--- src/rtl/dp_operand_sequencer_if.sv ---
// Operand-sequencer bus: decoder-side instruction handshake, register-bank read
// port, and the ALU bundle handshake.
interface dp_operand_sequencer_if;
  logic [31:0] instr;
  logic [31:0] pc_in;
  logic        instr_valid;
  logic        instr_ready;
  logic        flush;
  logic        rf_req;
  logic [3:0]  rf_addr;
  logic        rf_gnt;
  logic [31:0] rf_rdata;
  logic [31:0] op1;
  logic [31:0] op2;
  logic [7:0]  shamt;
  logic [1:0]  shtype;
  logic [3:0]  opcode;
  logic [3:0]  rd_addr;
  logic        set_cc;
  logic        out_valid;
  logic        out_ready;
  logic        seq_err;

  // master: the sequencer; slave: decoder, register bank and ALU around it
  modport master (
    input  instr, pc_in, instr_valid, flush, rf_gnt, rf_rdata, out_ready,
    output instr_ready, rf_req, rf_addr, op1, op2, shamt, shtype, opcode,
           rd_addr, set_cc, out_valid, seq_err
  );
  modport slave (
    output instr, pc_in, instr_valid, flush, rf_gnt, rf_rdata, out_ready,
    input  instr_ready, rf_req, rf_addr, op1, op2, shamt, shtype, opcode,
           rd_addr, set_cc, out_valid, seq_err
  );
endinterface

--- src/rtl/dp_operand_sequencer.sv ---
// Fetches Rn/Rm/Rs for one ARM data-processing instruction through a shared
// register-bank read port and hands a complete operand bundle to the ALU.
module dp_operand_sequencer #(
    parameter logic [31:0] PC_OFFSET   = 32'd8,
    parameter int          GNT_TIMEOUT = 15
) (
    input logic clk,
    input logic rst,
    dp_operand_sequencer_if.master bus
);
    typedef enum logic [2:0] {IDLE, RD_RN, RD_RM, RD_RS, ISSUE} state_t;

    state_t      state, state_nxt;
    logic [31:0] ir, pc_q, word, rd_val;
    logic [31:0] op1, op2;
    logic [7:0]  shamt;
    logic [1:0]  shtype;
    logic [3:0]  tcnt, rf_addr, rf_addr_d;
    logic        rf_req, rf_req_d, out_valid, out_valid_d, seq_err, seq_err_d;
    logic        accept, in_read, cap, tmo;
    logic [2:0]  need;  // {rs, rm, rn}
    logic        unused_ir;

    function automatic state_t after(input state_t s, input logic [2:0] n);
        state_t r;
        r = ISSUE;
        case (s)
            IDLE:    r = n[0] ? RD_RN : n[1] ? RD_RM : n[2] ? RD_RS : ISSUE;
            RD_RN:   r = n[1] ? RD_RM : n[2] ? RD_RS : ISSUE;
            RD_RM:   r = n[2] ? RD_RS : ISSUE;
            default: r = ISSUE;
        endcase
        return r;
    endfunction

    function automatic logic [3:0] addr_of(input state_t s, input logic [31:0] w);
        logic [3:0] a;
        a = 4'd0;
        case (s)
            RD_RN:   a = w[19:16];
            RD_RM:   a = w[3:0];
            RD_RS:   a = w[11:8];
            default: a = 4'd0;
        endcase
        return a;
    endfunction

    // Fields come straight from the input bus in the accept cycle, from ir afterwards
    assign word    = (state == IDLE) ? bus.instr : ir;
    assign need    = {~word[25] & word[4], ~word[25],
                      ~((word[24:21] == 4'hD) || (word[24:21] == 4'hF))};
    assign accept  = bus.instr_valid && (state == IDLE);
    assign in_read = (state == RD_RN) || (state == RD_RM) || (state == RD_RS);
    // rf_req low in a read state means the operand is R15: no bank access needed
    assign cap     = in_read && !bus.flush && (!rf_req || bus.rf_gnt);
    assign tmo     = in_read && rf_req && !bus.rf_gnt && (tcnt == 4'(GNT_TIMEOUT - 1));
    assign rd_val  = rf_req ? bus.rf_rdata : pc_q + PC_OFFSET;

    always_comb begin
        state_nxt = state;
        seq_err_d = 1'b0;
        case (state)
            IDLE:
                if (accept) begin
                    if (bus.instr[27:26] != 2'b00) seq_err_d = 1'b1;
                    else                           state_nxt = after(IDLE, need);
                end
            RD_RN, RD_RM, RD_RS:
                if (bus.flush)  state_nxt = IDLE;
                else if (cap)   state_nxt = after(state, need);
                else if (tmo) begin
                    state_nxt = IDLE;
                    seq_err_d = 1'b1;
                end
            ISSUE:
                if (bus.flush || bus.out_ready) state_nxt = IDLE;
            default: state_nxt = IDLE;
        endcase
        rf_addr_d   = addr_of(state_nxt, word);
        rf_req_d    = (state_nxt inside {RD_RN, RD_RM, RD_RS}) && (rf_addr_d != 4'hF);
        out_valid_d = (state_nxt == ISSUE);
    end

    always_ff @(posedge clk or posedge rst) begin
        if (rst) begin
            state     <= IDLE;
            ir        <= '0;
            pc_q      <= '0;
            tcnt      <= '0;
            rf_req    <= 1'b0;
            rf_addr   <= '0;
            out_valid <= 1'b0;
            seq_err   <= 1'b0;
            op1       <= '0;
            op2       <= '0;
            shamt     <= '0;
            shtype    <= '0;
        end else begin
            state     <= state_nxt;
            rf_req    <= rf_req_d;
            rf_addr   <= rf_addr_d;
            out_valid <= out_valid_d;
            seq_err   <= seq_err_d;
            tcnt      <= (state_nxt != state || !rf_req || bus.rf_gnt) ? 4'd0 : tcnt + 4'd1;
            if (accept) begin
                // Immediate/skip defaults; register reads overwrite them later
                ir     <= bus.instr;
                pc_q   <= bus.pc_in;
                op1    <= '0;
                op2    <= {24'b0, bus.instr[7:0]};
                shamt  <= bus.instr[25] ? {3'b0, bus.instr[11:8], 1'b0} : {3'b0, bus.instr[11:7]};
                shtype <= bus.instr[25] ? 2'b11 : bus.instr[6:5];
            end
            if (cap) begin
                case (state)
                    RD_RN:   op1   <= rd_val;
                    RD_RM:   op2   <= rd_val;
                    RD_RS:   shamt <= rd_val[7:0];
                    default: ;
                endcase
            end
        end
    end

    assign unused_ir       = ^{ir[31:26], ir[7:5]};
    assign bus.instr_ready = (state == IDLE);
    assign bus.rf_req      = rf_req;
    assign bus.rf_addr     = rf_addr;
    assign bus.op1         = op1;
    assign bus.op2         = op2;
    assign bus.shamt       = shamt;
    assign bus.shtype      = shtype;
    assign bus.opcode      = ir[24:21];
    assign bus.rd_addr     = ir[15:12];
    assign bus.set_cc      = ir[20];
    assign bus.out_valid   = out_valid;
    assign bus.seq_err     = seq_err;
endmodule

--- src/flat_wrapper.sv ---
// flat-port wrapper written by rule: the top's interface ports become plain ports
module dp_operand_sequencer_flat 
#(
    parameter logic [31:0] PC_OFFSET   = 32'd8,
    parameter int          GNT_TIMEOUT = 15
)
  (clk, rst, bus_instr, bus_pc_in, bus_instr_valid, bus_flush, bus_rf_gnt, bus_rf_rdata, bus_out_ready, bus_instr_ready, bus_rf_req, bus_rf_addr, bus_op1, bus_op2, bus_shamt, bus_shtype, bus_opcode, bus_rd_addr, bus_set_cc, bus_out_valid, bus_seq_err);
  dp_operand_sequencer_if bus_i ();
  input logic clk;
  input logic rst;
  input wire logic [$bits(bus_i.instr)-1:0] bus_instr;
  input wire logic [$bits(bus_i.pc_in)-1:0] bus_pc_in;
  input wire logic [$bits(bus_i.instr_valid)-1:0] bus_instr_valid;
  input wire logic [$bits(bus_i.flush)-1:0] bus_flush;
  input wire logic [$bits(bus_i.rf_gnt)-1:0] bus_rf_gnt;
  input wire logic [$bits(bus_i.rf_rdata)-1:0] bus_rf_rdata;
  input wire logic [$bits(bus_i.out_ready)-1:0] bus_out_ready;
  output wire logic [$bits(bus_i.instr_ready)-1:0] bus_instr_ready;
  output wire logic [$bits(bus_i.rf_req)-1:0] bus_rf_req;
  output wire logic [$bits(bus_i.rf_addr)-1:0] bus_rf_addr;
  output wire logic [$bits(bus_i.op1)-1:0] bus_op1;
  output wire logic [$bits(bus_i.op2)-1:0] bus_op2;
  output wire logic [$bits(bus_i.shamt)-1:0] bus_shamt;
  output wire logic [$bits(bus_i.shtype)-1:0] bus_shtype;
  output wire logic [$bits(bus_i.opcode)-1:0] bus_opcode;
  output wire logic [$bits(bus_i.rd_addr)-1:0] bus_rd_addr;
  output wire logic [$bits(bus_i.set_cc)-1:0] bus_set_cc;
  output wire logic [$bits(bus_i.out_valid)-1:0] bus_out_valid;
  output wire logic [$bits(bus_i.seq_err)-1:0] bus_seq_err;
  assign bus_i.instr = bus_instr;
  assign bus_i.pc_in = bus_pc_in;
  assign bus_i.instr_valid = bus_instr_valid;
  assign bus_i.flush = bus_flush;
  assign bus_i.rf_gnt = bus_rf_gnt;
  assign bus_i.rf_rdata = bus_rf_rdata;
  assign bus_i.out_ready = bus_out_ready;
  assign bus_instr_ready = bus_i.instr_ready;
  assign bus_rf_req = bus_i.rf_req;
  assign bus_rf_addr = bus_i.rf_addr;
  assign bus_op1 = bus_i.op1;
  assign bus_op2 = bus_i.op2;
  assign bus_shamt = bus_i.shamt;
  assign bus_shtype = bus_i.shtype;
  assign bus_opcode = bus_i.opcode;
  assign bus_rd_addr = bus_i.rd_addr;
  assign bus_set_cc = bus_i.set_cc;
  assign bus_out_valid = bus_i.out_valid;
  assign bus_seq_err = bus_i.seq_err;
  dp_operand_sequencer #(.PC_OFFSET(PC_OFFSET), .GNT_TIMEOUT(GNT_TIMEOUT)) u_core (.clk(clk), .rst(rst), .bus(bus_i));
endmodule
--- config.mk ---
export PLATFORM = asap7
export DESIGN_NAME = dp_operand_sequencer_flat
export DESIGN_NICKNAME = d
export VERILOG_FILES = /design/src/rtl/dp_operand_sequencer_if.sv /design/src/rtl/dp_operand_sequencer.sv /design/src/flat_wrapper.sv
export SDC_FILE = /design/constraint.sdc
export NUM_CORES = 1
export LEC_CHECK = 0
export BUFFER_PORTS_ARGS = -buffer_cell BUFx2_ASAP7_75t_R
export CAP_MARGIN = 30
export CORE_AREA = 1 1 15.1 20.8
export CORNER = WC
export CTS_CLUSTER_DIAMETER = 10
export DETAILED_ROUTE_END_ITERATION = 6
export DIE_AREA = 0 0 16.1 21.8
export PLACE_DENSITY_LB_ADDON = 0.3
export SLEW_MARGIN = 25
export SYNTH_ARGS = -nofsm -noshare
export SYNTH_HDL_FRONTEND = slang
export SYNTH_SLANG_ARGS = --single-unit
--- constraint.sdc ---
# times in ps, capacitances in fF
create_clock -name clk -period 800 [get_ports clk]
set_input_delay 120 -clock clk [delete_from_list [all_inputs] [get_ports clk]]
set_output_delay 120 -clock clk [all_outputs]
set_load 1 [all_outputs]
==> flow_metrics.tcl, run 1 <==
set metrics [dict create \
    outcome "finished, final reports clean" \
    synth_top_area_share_pct 49.6 \
    switching_share_pct 33.2 \
    hold-worst-slack_ps 26.2 \
    m3_length_um 1360 \
    finClkSkew_ps 7.54 \
    initial_core_util_pct 39.2 \
    setup_viol_count_final 0 \
    pwr-share-comb_pct 33.9 \
    min_period_ps 657 \
    vias_per_cell 6.59 \
    worstPathRequired_ps 894 \
    worst_pin_slew_ps 219 \
    synth_area_leaders "DFFASRHQNx1, AO21x1, AND3x1" \
    worstHoldPathType "in -> async" \
    p_switching_uw 174 \
    grt_pass1_vias 7499 \
    die_x_um 16.1 \
    powerDensity_nw_per_um2 3870 \
    postSynthAreaPerCell_um2 0.139 \
    post-cts-setup-buffer-count 0 \
    crit_fanout 31 \
    via_count 8227 \
    core_area_um2 277 \
    hold_viol 0 \
    worstPathArrival_ps 751 \
    wire_per_inst_um 2.12 \
    syn_to_final_growth_pct 24.6 \
    netlist_area_um2 109 \
    antenna_cells 0 \
    cts_sinks 142 \
    relSlewSlack_pct 31.5 \
    postRouteAntennaNets 0 \
    ys_ff_latch 142 \
    cts_buffers 17 \
    synthCells 784 \
    fin_crit_sh_pct 82.1 \
    dieArea_um2 351 \
    fin_nets 1192 \
    root_buffer "BUFx4" \
    pin_count 193 \
    cp-start-kind "flip-flop" \
    die_h_um 21.8 \
    r2r_cells 9 \
    internal_power_uw 349 \
    drc 0 \
    p_leak_nw 1350 \
    wl_m2_um 929 \
    reg2reg_from "u_core.bus.out_valid" \
    worstSetupPathType "reg -> reg" \
    r2r_setup_slack_ps 143 \
    critPathCaptureType "flip-flop" \
    maxSlewViolCount 0 \
    grt_pass1_wl_um 4030 \
    dr_wl_m4_um 234 \
    rows 73 \
    regToRegEndpoint "u_core.tcnt[2]" \
    clk_latency_ps 126 \
    wirelength_um 2650 \
    peakVddDrop_v 0.00105 \
    h-tree-depth 4 \
    clkSlewWorstSetupHoldPaths_ps 23 \
    ctsResizeCount 0 \
    cts_buffer_depth 2 \
    portBuffers 188 \
    hold_buffers 0 \
    yosysTopAreaCell "DFFASRHQNx1" \
    synth.distinct_cells 32 \
    drt_iter0_drc 186 \
    place.gp.congestion 0.540 \
    drive_gt1_share_pct 32.5 \
    clock.fmax_mhz 1520 \
    tns_ps 0 \
    grt_overflow 0 \
    grt_util_all_layers_pct 9.20 \
    ys_seq_area_share_pct 49.6 \
    cts_tree "done" \
    power_frac_clock_pct 29.7 \
    maxCapViolCount 0 \
    grt_max_degree 67 \
    drt_pre_antenna_iters 4 \
    dpl.hpwl_um 1910 \
    synth_warnings 1 \
    pwr-share-seq_pct 36.4 \
    rsz0062_at_grt "no" \
]
==> synthesized netlist by cell type, drive strengths merged <==
master	count
DFFASRHQN	142
INV	111
AO21	106
AND3	84
OA21	68
BUF	59
NAND2	58
OR3	32
AND2	21
NOR2	19
OR4	13
AO221	12
XOR2	11
AOI21	8
OR2	8
AND4	7
OAI21	7
OA211	5
OR5	4
XNOR2	2
AND5	1
AO22	1
AOI211	1
NAND3	1
OA33	1
OAI22	1
TIEHI	1
==> layout make-up <==
cell class              count  area (um^2)
multi-input cells         471         45.3
fillers                  1510          141
tie cells                 142         6.21
well taps                 146         4.26
repair buffers            205         15.8
flip-flops and latches    142         53.8
inverters                 111         4.96
clock inverters             8        0.671
clock buffers              24         4.32
==> worst max-delay path, stage by stage, from the launching register on <==
cell	delay [ps]
DFFASRHQNx1	146
NAND3x2	77
INVx3	55
AND2x2	48
BUFx2	78
AND4x1	51
AOI21x1	26
AO21x1	38
AND4x1	60
AND3x1	43
==> placed cells by master (no fill, tap or decap), types with 2 or more instances in the layout <==
| cell | instances |
|---|---|
| OR2x2 | 8 |
| AND3x1 | 84 |
| INVx4 | 5 |
| OR5x1 | 4 |
| BUFx5 | 2 |
| BUFx8 | 3 |
| OA211x2 | 5 |
| OAI21x1 | 7 |
| INVx3 | 4 |
| AND2x2 | 21 |
| NOR2x1 | 19 |
| BUFx2 | 199 |
| AOI21x1 | 8 |
| OR3x1 | 32 |
| BUFx3 | 2 |
| AO21x1 | 105 |
| XNOR2x2 | 2 |
| BUFx6f | 3 |
| INVx1 | 107 |
| BUFx16f | 2 |
| INVx2 | 2 |
| OA21x2 | 68 |
| BUFx10 | 17 |
| AO221x1 | 12 |
| OR4x1 | 13 |
| NAND2x1 | 58 |
| DFFASRHQNx1 | 142 |
| XOR2x2 | 11 |
| AND4x1 | 7 |
| TIEHIx1 | 142 |
==> logic make-up after synthesis <==
family                 count (synthesis)  share of synthesized area, %
XOR/XNOR                              13                          1.92
AND/OR/NAND/NOR                      248                          20.6
flip-flops                           142                          49.6
other                                  1                        0.0403
AO/OA/AOI/OAI                        210                          19.3
buffers and inverters                170                          8.66
==> sequential cells by signal, indices dropped and copies added, names as in the netlist <==
register / count
u_core.bus.rf_req: 1
u_core.pc_q: 32
u_core.bus.seq_err: 1
u_core.bus.shamt: 8
u_core.bus.out_valid: 1
u_core.bus.shtype: 2
u_core.ir: 23
u_core.bus.rf_addr: 4
u_core.bus.op2: 32
u_core.tcnt: 4
u_core.bus.op1: 32
u_core.state: 2
==> metrics by stage <==
stage          power (mW)  setup WS [ps]  cells  utilization [%]  cell area [um^2]
2_1_floorplan       0.333           2.54    925                -               115
3_3_place_gp        0.370            150   1214             46.8               130
5_1_grt             0.545            115   1249             48.9               135
3_5_place_dp        0.371            142   1214             46.8               130
4_1_cts             0.527            139   1246             48.7               135
6_report            0.524            143   1249             48.9               135
==> how the worst max path moves through the flow <==
stage,start,endpoint,depth (start not counted)
after floorplan,rst,u_core.bus.op1[0],1
after global placement,u_core.bus.out_valid,u_core.tcnt[2],9
after detailed placement,u_core.bus.out_valid,u_core.tcnt[2],9
after CTS,u_core.bus.out_valid,u_core.tcnt[2],9
after global routing,u_core.bus.out_valid,u_core.tcnt[2],9
final,u_core.bus.out_valid,u_core.tcnt[2],9
==> per-layer routing <==
layer | part of all wire (%) | vias to the layer above | global-route usage, %
M7 | 0 | - | 0
M6 | 0 | 0 | 0
M5 | 4.9 | 0 | 3.93
M4 | 8.8 | 122 | 2.81
M3 | 51 | 513 | 19.0
M2 | 35 | 4514 | 19.3
M1 | - | 3078 | -
==> power groups by stage <==
stage / registers [mW] / logic [mW] / clock network (mW)
after floorplan: 0.190 / 0.143 / 0
after global placement: 0.193 / 0.177 / 0
after detailed placement: 0.193 / 0.178 / 0
after CTS: 0.191 / 0.178 / 0.158
after global routing: 0.193 / 0.189 / 0.164
final: 0.191 / 0.178 / 0.156
No activity file was read; power rests on OpenSTA's default activity.
==> inputs of run 2 (changes only) <==
clock period = 600 ps   (was 800 ps; I/O delays follow)
==> run 2 against run 1 <==
  * Global-route usage about the same
  * Clock power rose by 39%
  * Final cell count is 5.8% higher
  * Critical endpoint is now u_core.bus.rf_req
  * Largest cell class unchanged
  * Highest routed layer unchanged
==> flow_metrics.tcl, run 2 (synthesis results as in run 1) <==
set metrics [dict create \
    dr_wl_m4_um 229 \
    crit_fanout 15 \
    cp_slowest_cell "DFFASRHQNx1" \
    hold_depth 2 \
    clkSlewWorstSetupHoldPaths_ps 23 \
    clock.fmax_mhz 1750 \
    grt_max_degree 87 \
    outcome "finished, final reports clean" \
    critPathMaxStageDelay_ps 110 \
    rsz0062_at_grt "no" \
    relSlewSlack_pct 34.7 \
    p_leak_nw 1440 \
    cts_buffer_depth 2 \
    place.gp.congestion 0.557 \
    min_period_ps 571 \
    reg_top3 "u_core.bus.op1: 32 flops, u_core.bus.op2: 32 flops, u_core.pc_q: 32 flops" \
    setup_viol_count_final 0 \
    grt_pass1_vias 8027 \
    post-cts-setup-buffer-count 0 \
    dpl.hpwl_um 1960 \
    register_area_um2 53.8 \
    grt_overflow 0 \
    dp.cells 1243 \
    p_switching_uw 233 \
    pre_cts_slack_ps 37.1 \
    finClkSkew_ps 7.83 \
    drc 0 \
    worstPathArrival_ps 683 \
    regToRegEndpoint "u_core.bus.rf_req" \
    rows 73 \
    pwr-share-seq_pct 34.3 \
    final_cell_mix "BUFx2, DFFASRHQNx1, TIEHIx1" \
    die_x_um 16.1 \
    syn_to_final_growth_pct 29.9 \
    dieArea_um2 351 \
    postRouteAntennaNets 0 \
    cts_sinks 142 \
    layout_commonest_cell "BUFx2" \
    wl_m2_um 933 \
    cts_tree "done" \
    fin_crit_sh_pct 95.2 \
    tns_ps 0 \
    die_h_um 21.8 \
    worst_pin_slew_ps 209 \
    drt_pre_antenna_iters 4 \
    peakVddDrop_v 0.00169 \
    r2r_cells 9 \
    wire_per_inst_um 2.01 \
    grt_pass1_wl_um 4160 \
    m3_length_um 1400 \
    critPathCaptureType "flip-flop" \
    h-tree-depth 4 \
    reg2reg_from "u_core.bus.out_valid" \
    internal_power_uw 486 \
    pin_count 193 \
    n_fill_cell 1472 \
    root_buffer "BUFx4" \
    r2r_setup_slack_ps 29 \
    portBuffers 188 \
    worstHoldPathType "in -> reg" \
    drive_gt1_share_pct 36.7 \
    maxUsedRoutingLayer "M5" \
    wirelength_um 2660 \
    antenna_cells 0 \
    holdPathEnd "u_core.bus.op2[5]" \
    initial_core_util_pct 39.2 \
    vias_per_cell 6.43 \
    power_frac_clock_pct 30.1 \
    switching_share_pct 32.4 \
    clk_latency_ps 124 \
    via_count 8498 \
    worstPathCellList "NAND3x2 > INVx3 > AND2x2 > AND4x1 > AO21x1 > BUFx2 > AOI21x1 > OR4x1 > OA33x2" \
    core_area_um2 277 \
    cp-start-kind "flip-flop" \
    hold_viol 0 \
    fin_nets 1264 \
    multi_input_comb_area_um2 45.3 \
    setup_ws_ps 29.0 \
    hp-start "bus_instr[5]" \
    maxCapViolCount 0 \
    cts_buffers 17 \
    maxSlewViolCount 0 \
    fin_cells 1321 \
    grt_util_all_layers_pct 9.25 \
    worstPathRequired_ps 712 \
    drt_iter0_drc 180 \
    worstSetupPathType "reg -> reg" \
    finalPower_uw 720 \
    pwr-share-comb_pct 35.5 \
    powerDensity_nw_per_um2 5110 \
]
==> run 2: changes by cell type in the layout (fill, tap and decap cells not counted), sizes merged <==
cell	change
BUF	+74
INV	-2
==> run 2: area by class of cell <==
type	instances	area share (%)
Timing Repair Buffer	277	15.0
Clock buffer	26	3.39
Tie cell	142	4.40
Inverter	111	3.55
Sequential cell	142	38.2
Tap cell	146	3.02
Clock inverter	6	0.372
Multi-Input combinational cell	471	32.1
==> run 2: how the worst max path moves through the flow <==
| stage | startpoint | to | slack, ps | depth (start not counted) |
|---|---|---|---|---|
| 2_1_floorplan | u_core.pc_q[3] | u_core.bus.op2[29] | 3 | 9 |
| 3_3_place_gp | u_core.pc_q[11] | u_core.bus.op2[29] | 42 | 7 |
| 3_5_place_dp | u_core.pc_q[11] | u_core.bus.op2[31] | 37 | 7 |
| 4_1_cts | u_core.bus.rf_req | bus_rf_req | 6 | 3 |
| 5_1_grt | u_core.bus.out_valid | u_core.bus.rf_req | 7 | 9 |
| 6_report | u_core.bus.out_valid | u_core.bus.rf_req | 29 | 9 |
==> run 2: power groups by stage <==
stage	clock [mW]	sequential (mW)	combinational [mW]
after floorplan	0	0.252	0.191
after global placement	0	0.251	0.251
after detailed placement	0	0.251	0.252
after CTS	0.220	0.248	0.256
after global routing	0.226	0.250	0.271
final	0.217	0.247	0.256
==> run 2: critical path, delay by kind of cell (launching register included) <==
| kind | cells | cell delay [ps] |
|---|---|---|
| and+or+nand+nor | 4 | 207 |
| buffers and inverters | 2 | 113 |
| DFF | 1 | 110 |
| AOI/OAI and AO/OA | 3 | 126 |
==> run 2: repair_timing <==
action                                 4_1_cts  5_1_grt
gates resized for setup                      0        1
endpoints found under the hold margin       38       18
setup endpoints to repair                    0        1
hold buffers                                38        6
==> run 2: routing by layer <==
metal  up-vias  global-route usage [%]
M1        3222                       -
M2        4651                    19.4
M3         507                    20.0
M4         118                    2.76
M5           0                    2.83
M6           0                       0
M7           -                       0
==> run 2: metrics by stage <==
| step | hold slack (ps) | utilization (%) | area (um^2) |
|---|---|---|---|
| 5_1_grt | 3.00 | 51.0 | 141 |
| 6_report | 11.8 | 51.0 | 141 |
| 3_5_place_dp | 103 | 47.7 | 132 |
| 3_3_place_gp | 103 | 47.7 | 132 |
| 2_1_floorplan | 100 | - | 115 |
| 4_1_cts | 0.689 | 50.6 | 140 |
==> inputs of run 3 (changes only) <==
CTS_BUF_LIST = BUFx4_ASAP7_75t_R   (was not set)
==> run 3 against run 2 <==
  * Setup slack better by 4.7 ps
  * Via count down 1.1%
  * Clock power down 39%
  * Sequential share of layout area up 1.2 points
  * Die area unchanged
  * Critical path type unchanged
  * Largest cell class unchanged
==> flow_metrics.tcl, run 3 (synthesis results as in run 1) <==
set metrics [dict create \
    initial_core_util_pct 39.2 \
    wl_m2_um 921 \
    wirelength_um 2640 \
    cp-start-kind "flip-flop" \
    die_h_um 21.8 \
    fin_nets 1237 \
    final_cell_mix "BUFx2, DFFASRHQNx1, TIEHIx1" \
    drive_gt1_share_pct 35.2 \
    setup_viol_count_final 0 \
    reg_top3 "u_core.bus.op1: 32 flops, u_core.bus.op2: 32 flops, u_core.pc_q: 32 flops" \
    grt_pass1_wl_um 4090 \
    worstSetupPathType "reg -> reg" \
    clock.fmax_mhz 1770 \
    m3_length_um 1380 \
    cts_buffers 17 \
    post_dp_cell_area_um2 132 \
    drc 0 \
    maxSlewViolCount 0 \
    cp_top_family "simple AND/OR/NAND/NOR gates" \
    min_period_ps 566 \
    stdcell_area_um2 137 \
    outcome "finished, final reports clean" \
    crit_fanout 15 \
    hold_viol 0 \
    portBuffers 188 \
    grt_max_degree 87 \
    finClkSkew_ps 8.64 \
    wire_per_inst_um 2.04 \
    die_x_um 16.1 \
    rsz0062_at_grt "no" \
    layout_commonest_cell "BUFx2" \
    drt_iter0_drc 156 \
    cts_tree "done" \
    worstPathCellList "NAND3x2 > INVx3 > AND2x2 > AND4x1 > AO21x1 > BUFx2 > AOI21x1 > OR4x1 > OA33x2" \
    place.gp.congestion 0.557 \
    tns_ps 0 \
    hp-start "bus_pc_in[13]" \
    cts_sinks 142 \
    pwr-share-seq_pct 39.0 \
    dpl.hpwl_um 1960 \
    n_fill_cell 1494 \
    clkSlewWorstSetupHoldPaths_ps 35 \
    peakVddDrop_v 0.00138 \
    internal_power_uw 404 \
    dieArea_um2 351 \
    worstPathRequired_ps 702 \
    critPathMaxStageDelay_ps 114 \
    worst_pin_slew_ps 210 \
    rows 73 \
    setup.worst_path.start "u_core.bus.out_valid" \
    pwr-share-comb_pct 40.2 \
    powerDensity_nw_per_um2 4620 \
    cts_buffer_depth 2 \
    dr_wl_m4_um 232 \
    grt_overflow 0 \
    via_count 8402 \
    switching_share_pct 35.8 \
    power_frac_clock_pct 20.9 \
    root_buffer "BUFx4" \
    grt_util_all_layers_pct 9.13 \
    h-tree-depth 4 \
    worstHoldPathType "in -> reg" \
    vias_per_cell 6.49 \
    crit_buf_inv 2 \
    p_switching_uw 226 \
    p_leak_nw 1350 \
    fin_crit_sh_pct 94.4 \
    grt_pass1_vias 7828 \
    critPathCaptureType "flip-flop" \
    clk_latency_ps 112 \
    maxCapViolCount 0 \
    core_area_um2 277 \
    drt_pre_antenna_iters 4 \
    antenna_cells 0 \
    cp_slowest_cell "DFFASRHQNx1" \
    syn_to_final_growth_pct 25.8 \
    worstPathArrival_ps 668 \
    reg2reg_from "u_core.bus.out_valid" \
    pin_count 193 \
    postRouteAntennaNets 0 \
    relSlewSlack_pct 34.5 \
]
run 3: cell types whose count changed in the layout (fill, tap and decap cells not counted), sizes merged:
cell  before  now
INV      117  123
BUF      303  270
run 3: metal layers:
metal | vias up | GRT usage [%] | share of wire (%)
M1 | 3168 | - | -
M2 | 4610 | 19.4 | 35
M3 | 509 | 19.5 | 52
M4 | 115 | 2.66 | 8.8
M5 | 0 | 2.98 | 3.8
M6 | 0 | 0 | 0
M7 | - | 0 | 0
run 3: layout make-up:
type / count / area (um^2) / share of cell area (%)
Clock inverter: 12 / 0.875 / 0.640
Tie cell: 142 / 6.21 / 4.54
Inverter: 111 / 5.00 / 3.66
Clock buffer: 20 / 2.04 / 1.49
Sequential cell: 142 / 53.8 / 39.4
Multi-Input combinational cell: 471 / 45.3 / 33.2
Timing Repair Buffer: 250 / 19.1 / 14.0
Tap cell: 146 / 4.26 / 3.11
run 3: through the flow:
stage | hold slack [ps] | power (mW) | util, % | std cells | setup WS, ps
floorplan | 100 | 0.443 | - | 925 | 3.31
global placement | 103 | 0.501 | 47.7 | 1243 | 41.9
detailed placement | 103 | 0.503 | 47.7 | 1243 | 37.1
CTS | 2.37 | 0.633 | 48.7 | 1275 | 14.1
global route | 0.00654 | 0.657 | 49.4 | 1294 | 7.06
finish | 10.6 | 0.631 | 49.4 | 1294 | 33.6
run 3: worst paths after layout:
check | cells past startpoint | to | slack [ps]
worst max-delay path | 9 | u_core.bus.rf_req | 34
worst min-delay path | 2 | u_core.pc_q[13] | 11
worst max register to register | 9 | u_core.bus.rf_req | 34
worst min register to register | 2 | u_core.ir[1] | 103
max in group asynchronous | 6 | u_core.pc_q[22] | 383
min in group asynchronous | 3 | u_core.bus.op2[27] | 15
run 3: repair_timing:
action / 4_1_cts / 5_1_grt
setup buffers: 0 / 0
setup endpoints to repair: 0 / 1
gates resized for setup: 0 / 1
hold endpoints to repair: 0 / 30
hold buffers: 0 / 17
run 3: power groups by stage:
stage	sequential [mW]	combinational, mW	clock (mW)
floorplan	0.252	0.191	0
global placement	0.251	0.251	0
detailed placement	0.251	0.252	0
CTS	0.246	0.253	0.135
global route	0.248	0.268	0.141
finish	0.246	0.254	0.132
